### src/rtl/if_fetch_pkg.sv
// rtl/if_fetch_pkg.sv - shared widths, constants and fetch-state encodings for if_fetch
package if_fetch_pkg;

  localparam int ADDR_LEN = 32;
  localparam int INST_LEN = 32;
  localparam logic RESET_ENABLE = 1'b1;
  localparam logic [INST_LEN-1:0] ZERO_WORD = '0;

  typedef enum logic [2:0] {
    IF_IDLE = 3'd0,
    IF_S0   = 3'd1,
    IF_S1   = 3'd2,
    IF_S2   = 3'd3,
    IF_S3   = 3'd4,
    IF_S4   = 3'd5,
    IF_DONE = 3'd6
  } if_state_e;

  // Byte offset from pc driven onto the RAM address in each address phase.
  function automatic logic [1:0] fetch_offset(input if_state_e s);
    case (s)
      IF_S1:   fetch_offset = 2'd1;
      IF_S2:   fetch_offset = 2'd2;
      IF_S3:   fetch_offset = 2'd3;
      default: fetch_offset = 2'd0;
    endcase
  endfunction

endpackage

### src/rtl/if_icache.sv
// rtl/if_icache.sv - direct-mapped instruction cache: combinational lookup, synchronous fill and valid clear
// Instantiated by if_fetch only when ICACHE_EN is defined.
module if_icache
  import if_fetch_pkg::*;
#(
  parameter int IDX_W = 5,
  parameter int TAG_W = 11
) (
  input  logic                clk,
  input  logic                rst,
  input  logic [IDX_W-1:0]    lookup_idx,
  input  logic [TAG_W-1:0]    lookup_tag,
  output logic                hit,
  output logic [INST_LEN-1:0] rdata,
  input  logic                fill_en,
  input  logic [IDX_W-1:0]    fill_idx,
  input  logic [TAG_W-1:0]    fill_tag,
  input  logic [INST_LEN-1:0] fill_data
);

  localparam int ENTRIES = 1 << IDX_W;

  logic [ENTRIES-1:0]  valid_q;
  logic [TAG_W-1:0]    tag_q  [ENTRIES];
  logic [INST_LEN-1:0] data_q [ENTRIES];

  always_ff @(posedge clk) begin
    if (rst == RESET_ENABLE) begin
      valid_q <= '0;
    end else if (fill_en) begin
      valid_q[fill_idx] <= 1'b1;
    end
  end

  always_ff @(posedge clk) begin
    if (fill_en) begin
      tag_q[fill_idx]  <= fill_tag;
      data_q[fill_idx] <= fill_data;
    end
  end

  assign hit   = valid_q[lookup_idx] && (tag_q[lookup_idx] == lookup_tag);
  assign rdata = data_q[lookup_idx];

endmodule

### src/rtl/if_fetch.sv
// rtl/if_fetch.sv - instruction fetch: four little-endian byte reads per word into the IF/ID register
// Optional instruction cache enabled by defining ICACHE_EN.
module if_fetch
  import if_fetch_pkg::*;
#(
  parameter logic [ADDR_LEN-1:0] RESET_PC     = 32'h0000_0000,
  parameter int                  ICACHE_IDX_W = 5,
  parameter int                  ICACHE_TAG_W = 11
) (
  input  logic                clk,
  input  logic                rst,
  input  logic                rdy,
  input  logic                stall_or_not,
  input  logic                jump_en,
  input  logic [ADDR_LEN-1:0] jump_addr,
  input  logic                mem_grant,
  input  logic [7:0]          mem_din,
  output logic                mem_rd,
  output logic [ADDR_LEN-1:0] mem_a,
  output logic [ADDR_LEN-1:0] if_pc,
  output logic [INST_LEN-1:0] if_inst,
  output logic                if_stall_req
);

  if_state_e           state_q, state_d;
  logic [ADDR_LEN-1:0] pc_q, pc_d;
  logic [ADDR_LEN-1:0] if_pc_q, if_pc_d;
  logic [INST_LEN-1:0] if_inst_q, if_inst_d;
  logic                stall_q, stall_d;
  logic [23:0]         part_q, part_d;
  logic [ADDR_LEN-1:0] pc_inc;
  logic                cache_hit;
  logic [INST_LEN-1:0] cache_data;

  assign pc_inc = pc_q + 32'd4;

  always_ff @(posedge clk) begin
    if (rst == RESET_ENABLE) begin
      state_q <= IF_IDLE;
    end else if (rdy) begin
      state_q <= state_d;
    end
  end

  always_comb begin
    state_d = state_q;
    if (jump_en) begin
      state_d = IF_IDLE;
    end else begin
      case (state_q)
        IF_IDLE: begin
          if (cache_hit)      state_d = IF_DONE;
          else if (mem_grant) state_d = IF_S0;
        end
        IF_S0:   state_d = IF_S1;
        IF_S1:   state_d = IF_S2;
        IF_S2:   state_d = IF_S3;
        IF_S3:   state_d = IF_S4;
        IF_S4:   state_d = IF_DONE;
        IF_DONE: begin
          if (!stall_or_not) begin
            if (cache_hit)      state_d = IF_DONE;
            else if (mem_grant) state_d = IF_S0;
            else                state_d = IF_IDLE;
          end
        end
        default: state_d = IF_IDLE;
      endcase
    end
  end

  always_comb begin
    mem_rd = 1'b0;
    mem_a  = '0;
    case (state_q)
      IF_S0, IF_S1, IF_S2, IF_S3: begin
        mem_rd = 1'b1;
        mem_a  = pc_q + {{(ADDR_LEN-2){1'b0}}, fetch_offset(state_q)};
      end
      default: ;
    endcase
  end

  // RAM data lags its address by one cycle, so byte k lands in state S(k+1).
  always_comb begin
    pc_d      = pc_q;
    if_pc_d   = if_pc_q;
    if_inst_d = if_inst_q;
    stall_d   = stall_q;
    part_d    = part_q;
    if (jump_en) begin
      pc_d      = jump_addr;
      part_d    = '0;
      stall_d   = 1'b1;
      if_inst_d = ZERO_WORD;
    end else begin
      case (state_q)
        IF_IDLE: begin
          if (cache_hit) begin
            if_inst_d = cache_data;
            if_pc_d   = pc_q;
            stall_d   = 1'b0;
          end
        end
        IF_S1: part_d[7:0]   = mem_din;
        IF_S2: part_d[15:8]  = mem_din;
        IF_S3: part_d[23:16] = mem_din;
        IF_S4: begin
          if_inst_d = {mem_din, part_q};
          if_pc_d   = pc_q;
          stall_d   = 1'b0;
        end
        IF_DONE: begin
          if (!stall_or_not) begin
            pc_d = pc_inc;
            if (cache_hit) begin
              if_inst_d = cache_data;
              if_pc_d   = pc_inc;
              stall_d   = 1'b0;
            end else begin
              stall_d = 1'b1;
            end
          end
        end
        default: ;
      endcase
    end
  end

  always_ff @(posedge clk) begin
    if (rst == RESET_ENABLE) begin
      pc_q      <= RESET_PC;
      if_pc_q   <= '0;
      if_inst_q <= ZERO_WORD;
      stall_q   <= 1'b1;
      part_q    <= '0;
    end else if (rdy) begin
      pc_q      <= pc_d;
      if_pc_q   <= if_pc_d;
      if_inst_q <= if_inst_d;
      stall_q   <= stall_d;
      part_q    <= part_d;
    end
  end

  assign if_pc        = if_pc_q;
  assign if_inst      = if_inst_q;
  assign if_stall_req = stall_q;

`ifdef ICACHE_EN
  localparam int TagLsb = 2 + ICACHE_IDX_W;

  logic [ICACHE_IDX_W-1:0] lookup_idx;
  logic [ICACHE_TAG_W-1:0] lookup_tag;
  logic                    fill_en;

  // In DONE the lookup targets the instruction after the one being consumed.
  assign lookup_idx = (state_q == IF_DONE) ? pc_inc[TagLsb-1:2] : pc_q[TagLsb-1:2];
  assign lookup_tag = (state_q == IF_DONE) ? pc_inc[TagLsb+ICACHE_TAG_W-1:TagLsb]
                                           : pc_q[TagLsb+ICACHE_TAG_W-1:TagLsb];
  assign fill_en    = rdy && !jump_en && (state_q == IF_S4);

  if_icache #(
    .IDX_W (ICACHE_IDX_W),
    .TAG_W (ICACHE_TAG_W)
  ) u_icache (
    .clk        (clk),
    .rst        (rst),
    .lookup_idx (lookup_idx),
    .lookup_tag (lookup_tag),
    .hit        (cache_hit),
    .rdata      (cache_data),
    .fill_en    (fill_en),
    .fill_idx   (pc_q[TagLsb-1:2]),
    .fill_tag   (pc_q[TagLsb+ICACHE_TAG_W-1:TagLsb]),
    .fill_data  ({mem_din, part_q})
  );
`else
  assign cache_hit  = 1'b0;
  assign cache_data = ZERO_WORD;
`endif

endmodule

### config.mk
export PLATFORM = ihp-sg13g2
export DESIGN_NAME = if_fetch
export DESIGN_NICKNAME = d
export VERILOG_FILES = /design/src/rtl/if_fetch_pkg.sv /design/src/rtl/if_icache.sv /design/src/rtl/if_fetch.sv
export SDC_FILE = /design/constraint.sdc
export NUM_CORES = 1
export LEC_CHECK = 0
export ABC_AREA = 1
export BUFFER_PORTS_ARGS = -buffer_cell sg13g2_buf_2
export CORE_ASPECT_RATIO = 0.75
export CORE_MARGIN = 20
export CORE_UTILIZATION = 56
export DETAILED_ROUTE_END_ITERATION = 7
export PLACE_DENSITY = 0.91
export SLEW_MARGIN = 20
export SYNTH_ARGS = -nofsm -noshare
export SYNTH_HDL_FRONTEND = slang
export SYNTH_SLANG_ARGS = --single-unit
### constraint.sdc
create_clock -name clk -period 1.8 [get_ports clk]
set_clock_uncertainty 0.05 [all_clocks]
set_input_delay 0.27 -clock clk [delete_from_list [all_inputs] [get_ports clk]]
set_output_delay 0.27 -clock clk [all_outputs]
set_load 0.01 [all_outputs]
* Yosys cells after proc, flatten, opt, wreduce, memory -nomap -nowiden
Index checks and enable logic that the tools add are counted.
** Operators by class
- Add/sub/neg operators :: 2
- Equality and inequality tests :: 9
- Muxes and demuxes :: 21
- Bitwise logic cells :: 1
- Reductions and logical operators :: 16
** Operators with widths (count)
- 2-to-1 mux 32 bit :: 6
- adder 32 x 2 -> 32 bit :: 1
- adder 32 x 3 -> 32 bit (second input constant) :: 1
- 2-to-1 mux 24 bit :: 1
- 2-to-1 mux 8 bit :: 3
- case mux 3 bit (7 select lines) :: 1
- AND reduction 3 bit :: 4
- nonzero test 2 bit :: 5
- equality test 3 bit (second input constant) :: 3
- 2-to-1 mux 3 bit :: 3
- AND reduction 2 bit :: 4
- equality test 3 x 2 -> 1 bit (second input constant) :: 2
- != test 3 bit (second input constant) :: 2
- case mux 2 bit (3 select lines) :: 1
- 2-to-1 mux 1 bit :: 4
- OR reduction 4 bit :: 1
- equality test 3 x 1 -> 1 bit (second input constant) :: 1
- logical NOT 3 bit :: 1
- nonzero test 3 bit :: 1
- 2-to-1 mux 2 bit :: 1
- != test 2 x 1 -> 1 bit (second input constant) :: 1
- case mux 1 bit (2 select lines) :: 1
- NOT 1 bit :: 1
** Storage, ports and cells
- Register bits after elaboration :: 124
- Input port bits :: 46

* Depth between registers and ports, before layout
Gate-level depths: netlist (run 1).
- Depth in word-level cells :: 5
- Gate-level depth with buffers :: 13
- Mapped depth without buffers :: 11

* Worst setup path before layout (run 1)
OpenSTA, ideal clock, no wires.
- Path type :: flip-flop to output port
- Start :: register state_q[0]
- End :: output port mem_a[25]
- Arrival time :: 1.098 ns
- Required time :: 1.480 ns
- Slack :: 0.382 ns
- Stages on the path, launching flop included :: 12
- Cells stage by stage :: dfrbpq_1 buf_8 nand3_1 nand2_1 xnor2_1 nor2b_2 nor2_2 buf_8 buf_8 nor2b_1 and2_1 nor3_1
** Between the ends
- Cells in the longest elaborated chain, start to end :: 5
- Elaborated cells between the ends (all ways) :: 9
- Those cells by class :: 1 x add/sub; 4 x eq/ne; 3 x mux; 1 x reduce/logical
** RTL lines
- start: declaration :: RTL line if_fetch.sv:25 : if_state_e state_q, state_d;
- start signal: assignment :: RTL line if_fetch.sv:41 : state_q <= state_d;
- equality test 3 bit / equality test 3 x 2 -> 1 bit (equally long branches) :: RTL line if_fetch_pkg.sv:21, if_fetch.sv:75
- case mux 2 bit (3 select lines) :: RTL line if_fetch_pkg.sv:21 : case (s)
- 2-to-1 mux 2 bit :: RTL line if_fetch.sv:75 : case (state_q)
- adder 32 x 2 -> 32 bit :: RTL line if_fetch.sv:78 : mem_a = pc_q + {{(ADDR_LEN-2){1'b0}}, fetch_offset(state_q)};
- 2-to-1 mux 32 bit (*) :: RTL line if_fetch.sv:75
- end: declaration :: RTL line if_fetch.sv:19 : output logic [ADDR_LEN-1:0] mem_a,
Mark *: on every way between the ends. The rest lies on a longest branch, timed or not. The select of a mux whose other input is x is not followed.

* Worst setup path after layout (run 1)
- Start :: register state_q[0]
- End :: output port mem_a[19]
The elaborated chain is that of the path after synthesis.

==> results by group, run 1 <==
Synthesis
  • Synth Register Bits: 124
  • Number of distinct library cells after synthesis: 32
  • Most common cell in the netlist: nand2_1
  • Post-synth top cells: nand2_1 (131), dfrbpq_1 (124), a21oi_1 (122), nor2_1 (78), o21ai_1 (70)
  • Post-Syn Instances: 843
  • Ys Warns: 1
  • Synth Flop Type: dfrbpq_1
  • Top-area cell type share of the netlist area: 49.5%
  • Mapped Avg Cell Area: 14.6 um2
  • Area contributors post-synth: dfrbpq_1 (49%), a21oi_1 (9.0%), nand2_1 (7.7%)
  • Register area share after synthesis: 49.5%
  • Dominant cell type by area after synthesis: dfrbpq_1
  • Netlist Area Pre-Place: 12300 um2

Setup path
  • Worst path arrival time: 1840 ps
  • Bufs and invs on worst path: 5
  • Worst reg2reg path startpoint: state_q[1]
  • CP Capture Type: output pin
  • Worst setup startpoint: state_q[0]
  • Critical Path Max Stage Delay: 210 ps
  • Most frequent CP cell: nor2_2
  • CP required: 1480 ps
  • Cell Chain, Critical Path: buf_2, nor3_2, inv_2, a21oi_2, nor2b_2, nor2_2, buf_8, nor2_2, buf_1, nand4_1, nand2_1, nor2_2, buf_2
  • CP Launch Type: flip-flop
  • Top delay family on crit path: simple AND/OR/NAND/NOR gates
  • Critical path class: flip-flop to output pin
  • Slowest cell on crit path: dfrbpq_2
  • Crit-path max FO: 6

Timing
  • Final WS setup: -361 ps
  • Slew Limit Headroom: 85.3%
  • Achievable frequency: 0.463 GHz
  • RSZ-0062 raised after global routing: true
  • Pin slew with the least headroom to its limit: 368 ps
  • Period utilization: 120%
  • Setup violations, final: 32
  • TNS Setup: -8420 ps
  • Max-slew violations: 0
  • Minimum clock period: 2160 ps
  • Max-fanout violation count: 1
  • Final Hold Fails: 0

Global route
  • First-pass GRT wire length: 57.5 mm
  • Pin count of the biggest net entering global routing: 17
  • Number of global-route vias before repair: 7860
  • Gr usage total: 14.2%
  • Initial antenna violation count: 0
  • Gr ovfl total: 0

Drt
  • Post-route DRC: 0
  • DR pass1 iterations: 5
  • DR vias/cell: 6.90
  • Drt first-iter violations: 1039
  • Final WL: 43.8 mm
  • Antenna Nets Post-Route: 0
  • Avg WL per Cell: 34.5 um
  • Vias: 8759

Clock network
  • Htree depth: 5
  • Clk buf depth: 3
  • Cts bufs inserted: 49
  • CTS tree: built
  • CTS sink cnt: 124
  • Clock root cell: buf_8
  • Clock Pin Slew Worst Setup and Hold Paths: 30 ps
  • Post-CTS Hold Fix Bufs: 0
  • Worst skew pair latency: 370 ps

Flow run
  • Max cap viols: 0

Floorplan
  • Die Y: 168 um
  • Core Box Area: 21300 um2
  • Die Area: 35500 um2
  • Initial core utilization: 57.7%
  • Well Taps: 0
  • DIE WIDTH: 211 um
  • FP Rows: 33
  • Num ports: 144

Power
  • Leakage: 402 nW
  • Seq pwr share: 47.0%
  • Switching share of power: 19.2%
  • Comb power frac: 6.9%
  • Maximum VDD drop: 19.4 mV
  • Overall power: 0.00822 W
  • Pint: 0.00664 W
  • Clock Power Share: 46.0%
  • Sw Pwr: 0.00158 W
  • Pwr Density: 473 nW/um2

Finish
  • Antenna cell count: 0
  • Layout area overhead: 41.7%
  • FILL cells: 691
  • Nets: 1314
  • Share of cells above drive strength 1: 27.6%

Status
  • Failing checks: max-fanout violations, negative setup slack
  • Status: complete, but fails checks

Place
  • Detail Placement HPWL: 23.9 mm
  • Port Buffer Count: 143
  • Gp weighted congestion: 0.553

Hold path
  • Hold WC Path Type: input port to flip-flop
  • HP Start: jump_addr[15]
==> metrics by stage <==
stage               setup WS, ps  cell area (um2)  hold slack [ps]  instances  utilization (%)
floorplan                    382            13200              229        966                -
global placement             132            14600              226       1149             68.9
detailed placement          66.0            14600              233       1149             68.9
CTS                         -131            17000             8.00       1251             80.1
global route                -427            17400             24.7       1270             81.8
finish                      -361            17400             43.4       1270             81.8
==> cell type report <==
| cell class | count | area (um2) | share of cell area, % |
|---|---|---|---|
| multi-input cells | 588 | 5620 | 32.3 |
| repair buffers | 307 | 2810 | 16.2 |
| inverters | 74 | 439 | 2.53 |
| tie cells | 124 | 900 | 5.18 |
| clock inverters | 4 | 21.8 | 0.125 |
| clock buffers | 49 | 1500 | 8.65 |
| flip-flops and latches | 124 | 6100 | 35.1 |
==> registers in the layout, summed over array words and instances (netlist names) <==
| name | cells |
|---|---|
| if_inst | 32 |
| if_pc | 32 |
| if_stall_req | 1 |
| part_q | 24 |
| pc_q | 32 |
| state_q | 3 |
==> metal layers <==
metal   track usage (%)  share of wire [%]  wire length [um]  up-vias
Metal5                0               0.41               180        -
Metal4             3.25                 17              7630       47
Metal3             21.1                 40             17500     1024
Metal1                -                  -                 -     3669
Metal2             34.3                 42             18400     4019
==> cells in the final DEF (no fill, tap or decap), drive strengths merged <==
cell type	n
nand2	138
nor3	40
o21ai	70
tiehi	124
and3	1
nor4	6
and2	3
nand3b	2
dfrbpq	124
xnor2	5
nor2	86
nand4	5
inv	78
a21o	4
nand3	34
nand2b	14
a21oi	125
a221oi	7
a22oi	32
nor2b	16
buf	356
==> cells by family (layout without fill, tap and decap cells) <==
logic type,Yosys count,after routing,synth area share (%)
XOR/XNOR,5,5,0.591
other,1,124,0.0591
buffers and inverters,130,434,7.82
AND/OR/NAND/NOR,345,345,23.4
AO/OA/AOI/OAI,238,238,18.6
flip-flops,124,124,49.5
==> worst min-delay path: cells and delay by family <==
kind	cells	cell delay [ps]
buf+inv	1	60
compound gates	1	60
simple gates	1	40
==> power by group through the flow <==
stage          combinational, W  sequential (W)  clock (W)
3_5_place_dp           0.000416         0.00388          0
5_1_grt                0.000597         0.00387    0.00390
4_1_cts                0.000470         0.00385    0.00370
3_3_place_gp           0.000407         0.00388          0
2_1_floorplan          0.000262         0.00387          0
6_report               0.000569         0.00386    0.00378
==> final timing paths <==
kind               endpoint  slack [ps]  cells after the start
setup / recovery  mem_a[19]        -360                     13
hold / removal     pc_q[15]          40                      3
setup reg to reg   pc_q[10]          60                      9
hold reg to reg   if_pc[12]         240                      2
==> timing repair <==
action | 4_1_cts | 5_1_grt
gates cloned | 0 | 0
setup buffers | 85 | 32
pin swaps | 35 | 40
setup endpoints to repair | 30 | 40
gates resized for setup | 85 | 53
(Power assumes the default switching activity.)
==> inputs of run 2 (changes only) <==
--- a/config.mk
+++ b/config.mk
@@ -8,7 +8,6 @@
 export ABC_AREA = 1
 export BUFFER_PORTS_ARGS = -buffer_cell sg13g2_buf_2
 export CORE_ASPECT_RATIO = 0.75
-export CORE_MARGIN = 20
 export CORE_UTILIZATION = 56
 export DETAILED_ROUTE_END_ITERATION = 7
 export PLACE_DENSITY = 0.91
==> run 2 against run 1 <==
The flow still finishes with violations (max-fanout violations, negative setup slack). Die area fell by 5.3%. Combinational power rose by 0.9%. Core utilization rose by 2.3 points. Fmax fell by 1.9%. Global-route usage rose by 0.33 points. Hold slack improved by 2.1 ps. Sequential share of layout area fell by 0.95 points. Critical path type unchanged. Highest routed layer unchanged.
==> results by group, run 2 (same netlist as run 1, synthesis figures left out) <==
Status
  • Status: complete, but fails checks
  • Failing checks: max-fanout violations, negative setup slack

Global route
  • Gr usage total: 14.5%
  • Gr ovfl total: 0
  • First-pass GRT wire length: 55.4 mm
  • Number of global-route vias before repair: 7746
  • Pin count of the biggest net entering global routing: 17
  • Initial antenna violation count: 0

Floorplan
  • Num ports: 144
  • Die Area: 33600 um2
  • Die Y: 163 um
  • FP Rows: 33
  • DIE WIDTH: 206 um
  • Initial core utilization: 57.7%
  • Core Box Area: 21300 um2
  • Well Taps: 0

Hold path
  • Hold Crit Endpoint: pc_q[15]
  • Hold Crit Depth: 3
  • HP Start: jump_addr[15]
  • Hold WC Path Type: input port to flip-flop

Power
  • Leakage: 384 nW
  • Pwr Density: 460 nW/um2
  • Maximum VDD drop: 7.63 mV

Finish
  • Most frequent cells in the layout: buf_2 (168), buf_1 (149), tiehi (124), nand2_1 (118), dfrbpq_1 (112)
  • Antenna cell count: 0
  • Most common cell after layout, fill and taps aside: buf_2
  • Layout area overhead: 45.6%
  • FILL cells: 649
  • Multi-input logic area: 5680 um2
  • Share of cells above drive strength 1: 29.2%
  • FF/Latch Area: 6100 um2
  • Nets: 1349

Place
  • Port Buffer Count: 143
  • Detail Placement HPWL: 23.4 mm
  • Pre-CTS WS: 56.3 ps
  • Gp weighted congestion: 0.541

Flow run
  • Max cap viols: 0

Setup path
  • CP Launch Type: flip-flop
  • Worst reg2reg path startpoint: pc_q[2]
  • CP Capture Type: output pin
  • Worst reg-to-reg path cell count: 16
  • Worst path arrival time: 1880 ps
  • R2R Setup Slk: -150 ps
  • RR Endpoint: pc_q[17]
  • Crit-path max FO: 4
  • Critical path class: flip-flop to output pin
  • CP required: 1480 ps

Timing
  • Max-slew violations: 0
  • Max-fanout violation count: 1
  • Period utilization: 122%
  • RSZ-0062 raised after global routing: true
  • Setup violations, final: 35
  • TNS Setup: -9800 ps
  • Minimum clock period: 2200 ps
  • Slew Limit Headroom: 86.7%
  • Final WS setup: -403 ps
  • Final Hold Fails: 0
  • Achievable frequency: 0.454 GHz
  • Pin slew with the least headroom to its limit: 334 ps

Drt
  • DR vias/cell: 6.85
  • Vias: 8942
  • Post-route DRC: 0
  • DR pass1 iterations: 8
  • Antenna Nets Post-Route: 0
  • Drt first-iter violations: 955
  • Final WL: 44.5 mm
  • Avg WL per Cell: 34.1 um

Clock network
  • CTS sink cnt: 124
  • Clk buf depth: 3
  • CTS tree: built
  • Worst skew pair latency: 370 ps
  • Clock Pin Slew Worst Setup and Hold Paths: 30 ps
  • Clock root cell: buf_8
  • Htree depth: 5
  • Cts bufs inserted: 49
## run 2: cell types whose count changed in the layout (fill, tap and decap cells not counted), sizes merged
cell,previous run,this run
buf,356,391
## run 2: per-layer routing
layer | track usage [%] | up-vias | wire length (um)
Metal1 | - | 3740 | -
Metal2 | 36.0 | 4079 | 18700
Metal3 | 21.5 | 1072 | 17700
Metal4 | 2.39 | 51 | 7800
Metal5 | 0 | - | 303
## run 2: stage by stage
step	instance area, um2	instances	power, W	util (%)	hold slack [ps]
after floorplan	13200	966	0.00413	-	229
after global placement	14700	1145	0.00429	69.0	228
after detailed placement	14700	1145	0.00430	69.0	231
after CTS	17200	1276	0.00804	81.0	10.8
after global routing	17900	1305	0.00837	84.1	18.6
final	17900	1305	0.00822	84.1	45.5
## run 2: worst max path at each step
stage / start / to / slack [ps] / depth (start not counted)
detailed placement: state_q[1] / mem_a[21] / 60 / 12
global route: pc_q[21] / mem_a[26] / -510 / 8
floorplan: state_q[0] / mem_a[25] / 380 / 11
CTS: state_q[1] / mem_a[5] / -150 / 12
global placement: state_q[0] / mem_a[21] / 130 / 12
finish: pc_q[16] / mem_a[26] / -400 / 9
## run 2: worst max-delay path, cell delays in order, from the launching register on
cell and delay (ps):
dfrbpq_1 230, nand2_1 170, nor3_2 160, buf_1 130, inv_1 100, nor4_2 230
nand2_1 160, o21ai_1 130, a21oi_1 100, buf_2 100
## run 2: timing repair
action,4_1_cts,5_1_grt
resized for setup,92,75
hold buffers,0,0
setup endpoints to repair,30,103
pin swaps,34,44
setup buffers,79,43
cloned,0,0
## run 2: area by class of cell
| class | count | share of cell area (%) |
|---|---|---|
| tie cells | 124 | 5.04 |
| clock inverters | 4 | 0.122 |
| repair buffers | 342 | 18.0 |
| flip-flops and latches | 124 | 34.1 |
| clock buffers | 49 | 8.42 |
| multi-input cells | 588 | 31.8 |
| inverters | 74 | 2.56 |
## run 2: power breakdown
group          switching (W)  internal, W  total [W]
logic               0.000388     0.000186   0.000574
clock network        0.00114      0.00264    0.00378
registers          0.0000455      0.00382    0.00386
==> inputs of run 3 (changes only) <==
--- a/config.mk
+++ b/config.mk
@@ -6,10 +6,10 @@
 export NUM_CORES = 1
 export LEC_CHECK = 0
 export ABC_AREA = 1
-export BUFFER_PORTS_ARGS = -buffer_cell sg13g2_buf_2
 export CORE_ASPECT_RATIO = 0.75
-export CORE_UTILIZATION = 56
+export CORE_UTILIZATION = 63
 export DETAILED_ROUTE_END_ITERATION = 7
+export DONT_BUFFER_PORTS = 1
 export PLACE_DENSITY = 0.91
 export SLEW_MARGIN = 20
 export SYNTH_ARGS = -nofsm -noshare
==> run 3 against run 2 <==
The run ends with negative hold slack, max-fanout violations, negative setup slack unresolved. Hold slack worse by 49 ps. Critical path depth down 1. Power down 1.1%. Count of clock-buffer cells in the layout unchanged. Sequential share of layout area up 2.8 points. Critical path type unchanged. Register-to-register slack worse by 80 ps. Via count down 7.5%. Clock power about the same. Die area down 9.0%.
==> results by group, run 3 (same netlist as run 1, synthesis figures left out) <==
Finish
  • FILL cells: 512
  • Finished Layout Cells: 1174
  • Antenna cell count: 0
  • Layout area overhead: 34.6%
  • Nets: 1218
  • Most common cell after layout, fill and taps aside: buf_1
  • Final core occ: 87.7%
  • Most frequent cells in the layout: buf_1 (152), tiehi (124), nand2_1 (118), dfrbpq_1 (110), a21oi_1 (108)
  • Share of cells above drive strength 1: 19.8%

Timing
  • Worst hold slack: -3.40 ps
  • Final WS setup: -341 ps
  • Max-slew violations: 0
  • Slew Limit Headroom: 86.3%
  • Final Hold Fails: 1
  • RSZ-0062 raised after global routing: true
  • Period utilization: 119%
  • Achievable frequency: 0.467 GHz
  • Max-fanout violation count: 1
  • Setup violations, final: 31
  • Minimum clock period: 2140 ps
  • Pin slew with the least headroom to its limit: 342 ps

Power
  • Pwr Density: 492 nW/um2
  • Clock Power Share: 46.3%
  • Pint: 0.00661 W
  • Overall power: 0.00813 W
  • Seq pwr share: 47.6%
  • Switching share of power: 18.6%
  • Sw Pwr: 0.00151 W
  • Maximum VDD drop: 8.59 mV
  • Leakage: 296 nW
  • Comb power frac: 6.1%

Status
  • Status: complete, but fails checks
  • Failing checks: negative hold slack, max-fanout violations, negative setup slack

Drt
  • DR vias/cell: 7.05
  • DR pass1 iterations: 4
  • Vias: 8274
  • Drt first-iter violations: 1014
  • Post-route DRC: 0
  • Final WL: 40.3 mm
  • Avg WL per Cell: 34.4 um
  • Antenna Nets Post-Route: 0

Floorplan
  • DIE WIDTH: 196 um
  • Die Area: 30600 um2
  • Well Taps: 0
  • Num ports: 144
  • Initial core utilization: 65.1%
  • Die Y: 156 um
  • Core Box Area: 18800 um2
  • FP Rows: 31

Global route
  • Gr usage total: 14.3%
  • Gr ovfl total: 0
  • First-pass GRT wire length: 49.8 mm
  • Pin count of the biggest net entering global routing: 80
  • Initial antenna violation count: 0
  • Number of global-route vias before repair: 6947

Setup path
  • RR Endpoint: pc_q[17]
  • R2R Setup Slk: -230 ps
  • CP required: 1480 ps
  • Crit-path max FO: 7
  • Slowest cell on crit path: nor4_2
  • Worst reg-to-reg path cell count: 19
  • Bufs and invs on worst path: 3
  • Worst path arrival time: 1820 ps
  • CP Launch Type: flip-flop
  • CP Depth: 8
  • CP Capture Type: output pin
  • Critical Path Max Stage Delay: 240 ps
  • Critical path class: flip-flop to output pin
  • Cell Chain, Critical Path: nand2_1, inv_1, nand2_1, nor4_2, buf_1, nand4_1, a21oi_2, buf_2
  • Worst reg2reg path startpoint: pc_q[10]
  • Top delay family on crit path: simple AND/OR/NAND/NOR gates
  • Most frequent CP cell: nand2_1

Clock network
  • Clock root cell: buf_8
  • Clk buf depth: 3
  • Htree depth: 5
  • Clock Pin Slew Worst Setup and Hold Paths: 20 ps
  • CTS sink cnt: 124
  • Cts bufs inserted: 49
  • CTS tree: built
  • Worst skew pair latency: 370 ps

Place
  • DP Cell Count: 1000
  • Gp weighted congestion: 0.528
  • Port Buffer Count: 0
  • Detail Placement HPWL: 21.6 mm

Hold path
  • Hold Crit Depth: 2
  • Hold Crit Endpoint: pc_q[15]
  • Hold WC Path Type: input port to flip-flop
  • HP Start: jump_en

Flow run
  • Max cap viols: 0
## run 3: cell types whose count changed in the layout (fill, tap and decap cells not counted), moves of 4 or more
| cell | previous run | this run |
|---|---|---|
| nor3_2 | 34 | 30 |
| nor3_1 | 6 | 10 |
| buf_16 | 20 | 16 |
| dlygate4sd3_1 | 0 | 12 |
| buf_2 | 168 | 32 |
| nor2_2 | 37 | 33 |
| nor2_1 | 49 | 53 |
## run 3: timing repair
item / 4_1_cts / 5_1_grt
pin swaps: 40 / 49
resized for setup: 92 / 61
hold buffers: 10 / 2
setup buffers: 59 / 50
endpoints found under the hold margin: 80 / 2
endpoints found under the setup margin: 31 / 38
## run 3: worst max path at each step
stage	start	endpoint	slack, ps
after floorplan	state_q[0]	mem_a[25]	380
after global placement	state_q[0]	mem_a[11]	110
after detailed placement	state_q[0]	mem_a[11]	-30
after CTS	state_q[1]	mem_a[22]	-120
after global routing	pc_q[21]	mem_a[26]	-430
final	pc_q[21]	mem_a[26]	-340
## run 3: cell type report
class	count	area, um2	share of cell area [%]
Clock buffer	49	1500	9.10
Timing Repair Buffer	211	1900	11.5
Clock inverter	4	21.8	0.132
Inverter	74	455	2.76
Multi-Input combinational cell	588	5650	34.2
Tie cell	124	900	5.45
Sequential cell	124	6100	36.9
## run 3: per-layer routing
| metal | up-vias | global-route usage [%] | wire (um) | part of all wire [%] |
|---|---|---|---|---|
| Metal5 | - | 0 | 541 | 1.3 |
| Metal4 | 79 | 1.16 | 7050 | 17 |
| Metal3 | 950 | 21.8 | 16200 | 40 |
| Metal2 | 3773 | 36.2 | 16600 | 41 |
| Metal1 | 3472 | - | - | - |
## run 3: per-stage QoR
| stage | instance area (um2) | TNS, ps | worst slack [ps] |
|---|---|---|---|
| floorplan | 13200 | 0 | 382 |
| finish | 16500 | -6590 | -341 |
| detailed placement | 13300 | -55.6 | -31.1 |
| global placement | 13300 | 0 | 110 |
| CTS | 15900 | -2100 | -116 |
| global route | 16500 | -9070 | -431 |
## run 3: worst reg2reg max path: cells and delay by family, from the launching register on
family                 cells  stage delay (ps)
AOI/OAI and AO/OA          2              170
buffers and inverters     12              870
DFF                        1              240
and+or+nand+nor            5              570
## run 3: power groups by stage
stage / Clock [W] / Combinational (W) / Sequential, W
floorplan: 0 / 0.000262 / 0.00387
global placement: 0 / 0.000312 / 0.00388
detailed placement: 0 / 0.000321 / 0.00388
CTS: 0.00368 / 0.000399 / 0.00386
global route: 0.00389 / 0.000530 / 0.00387
finish: 0.00376 / 0.000497 / 0.00387
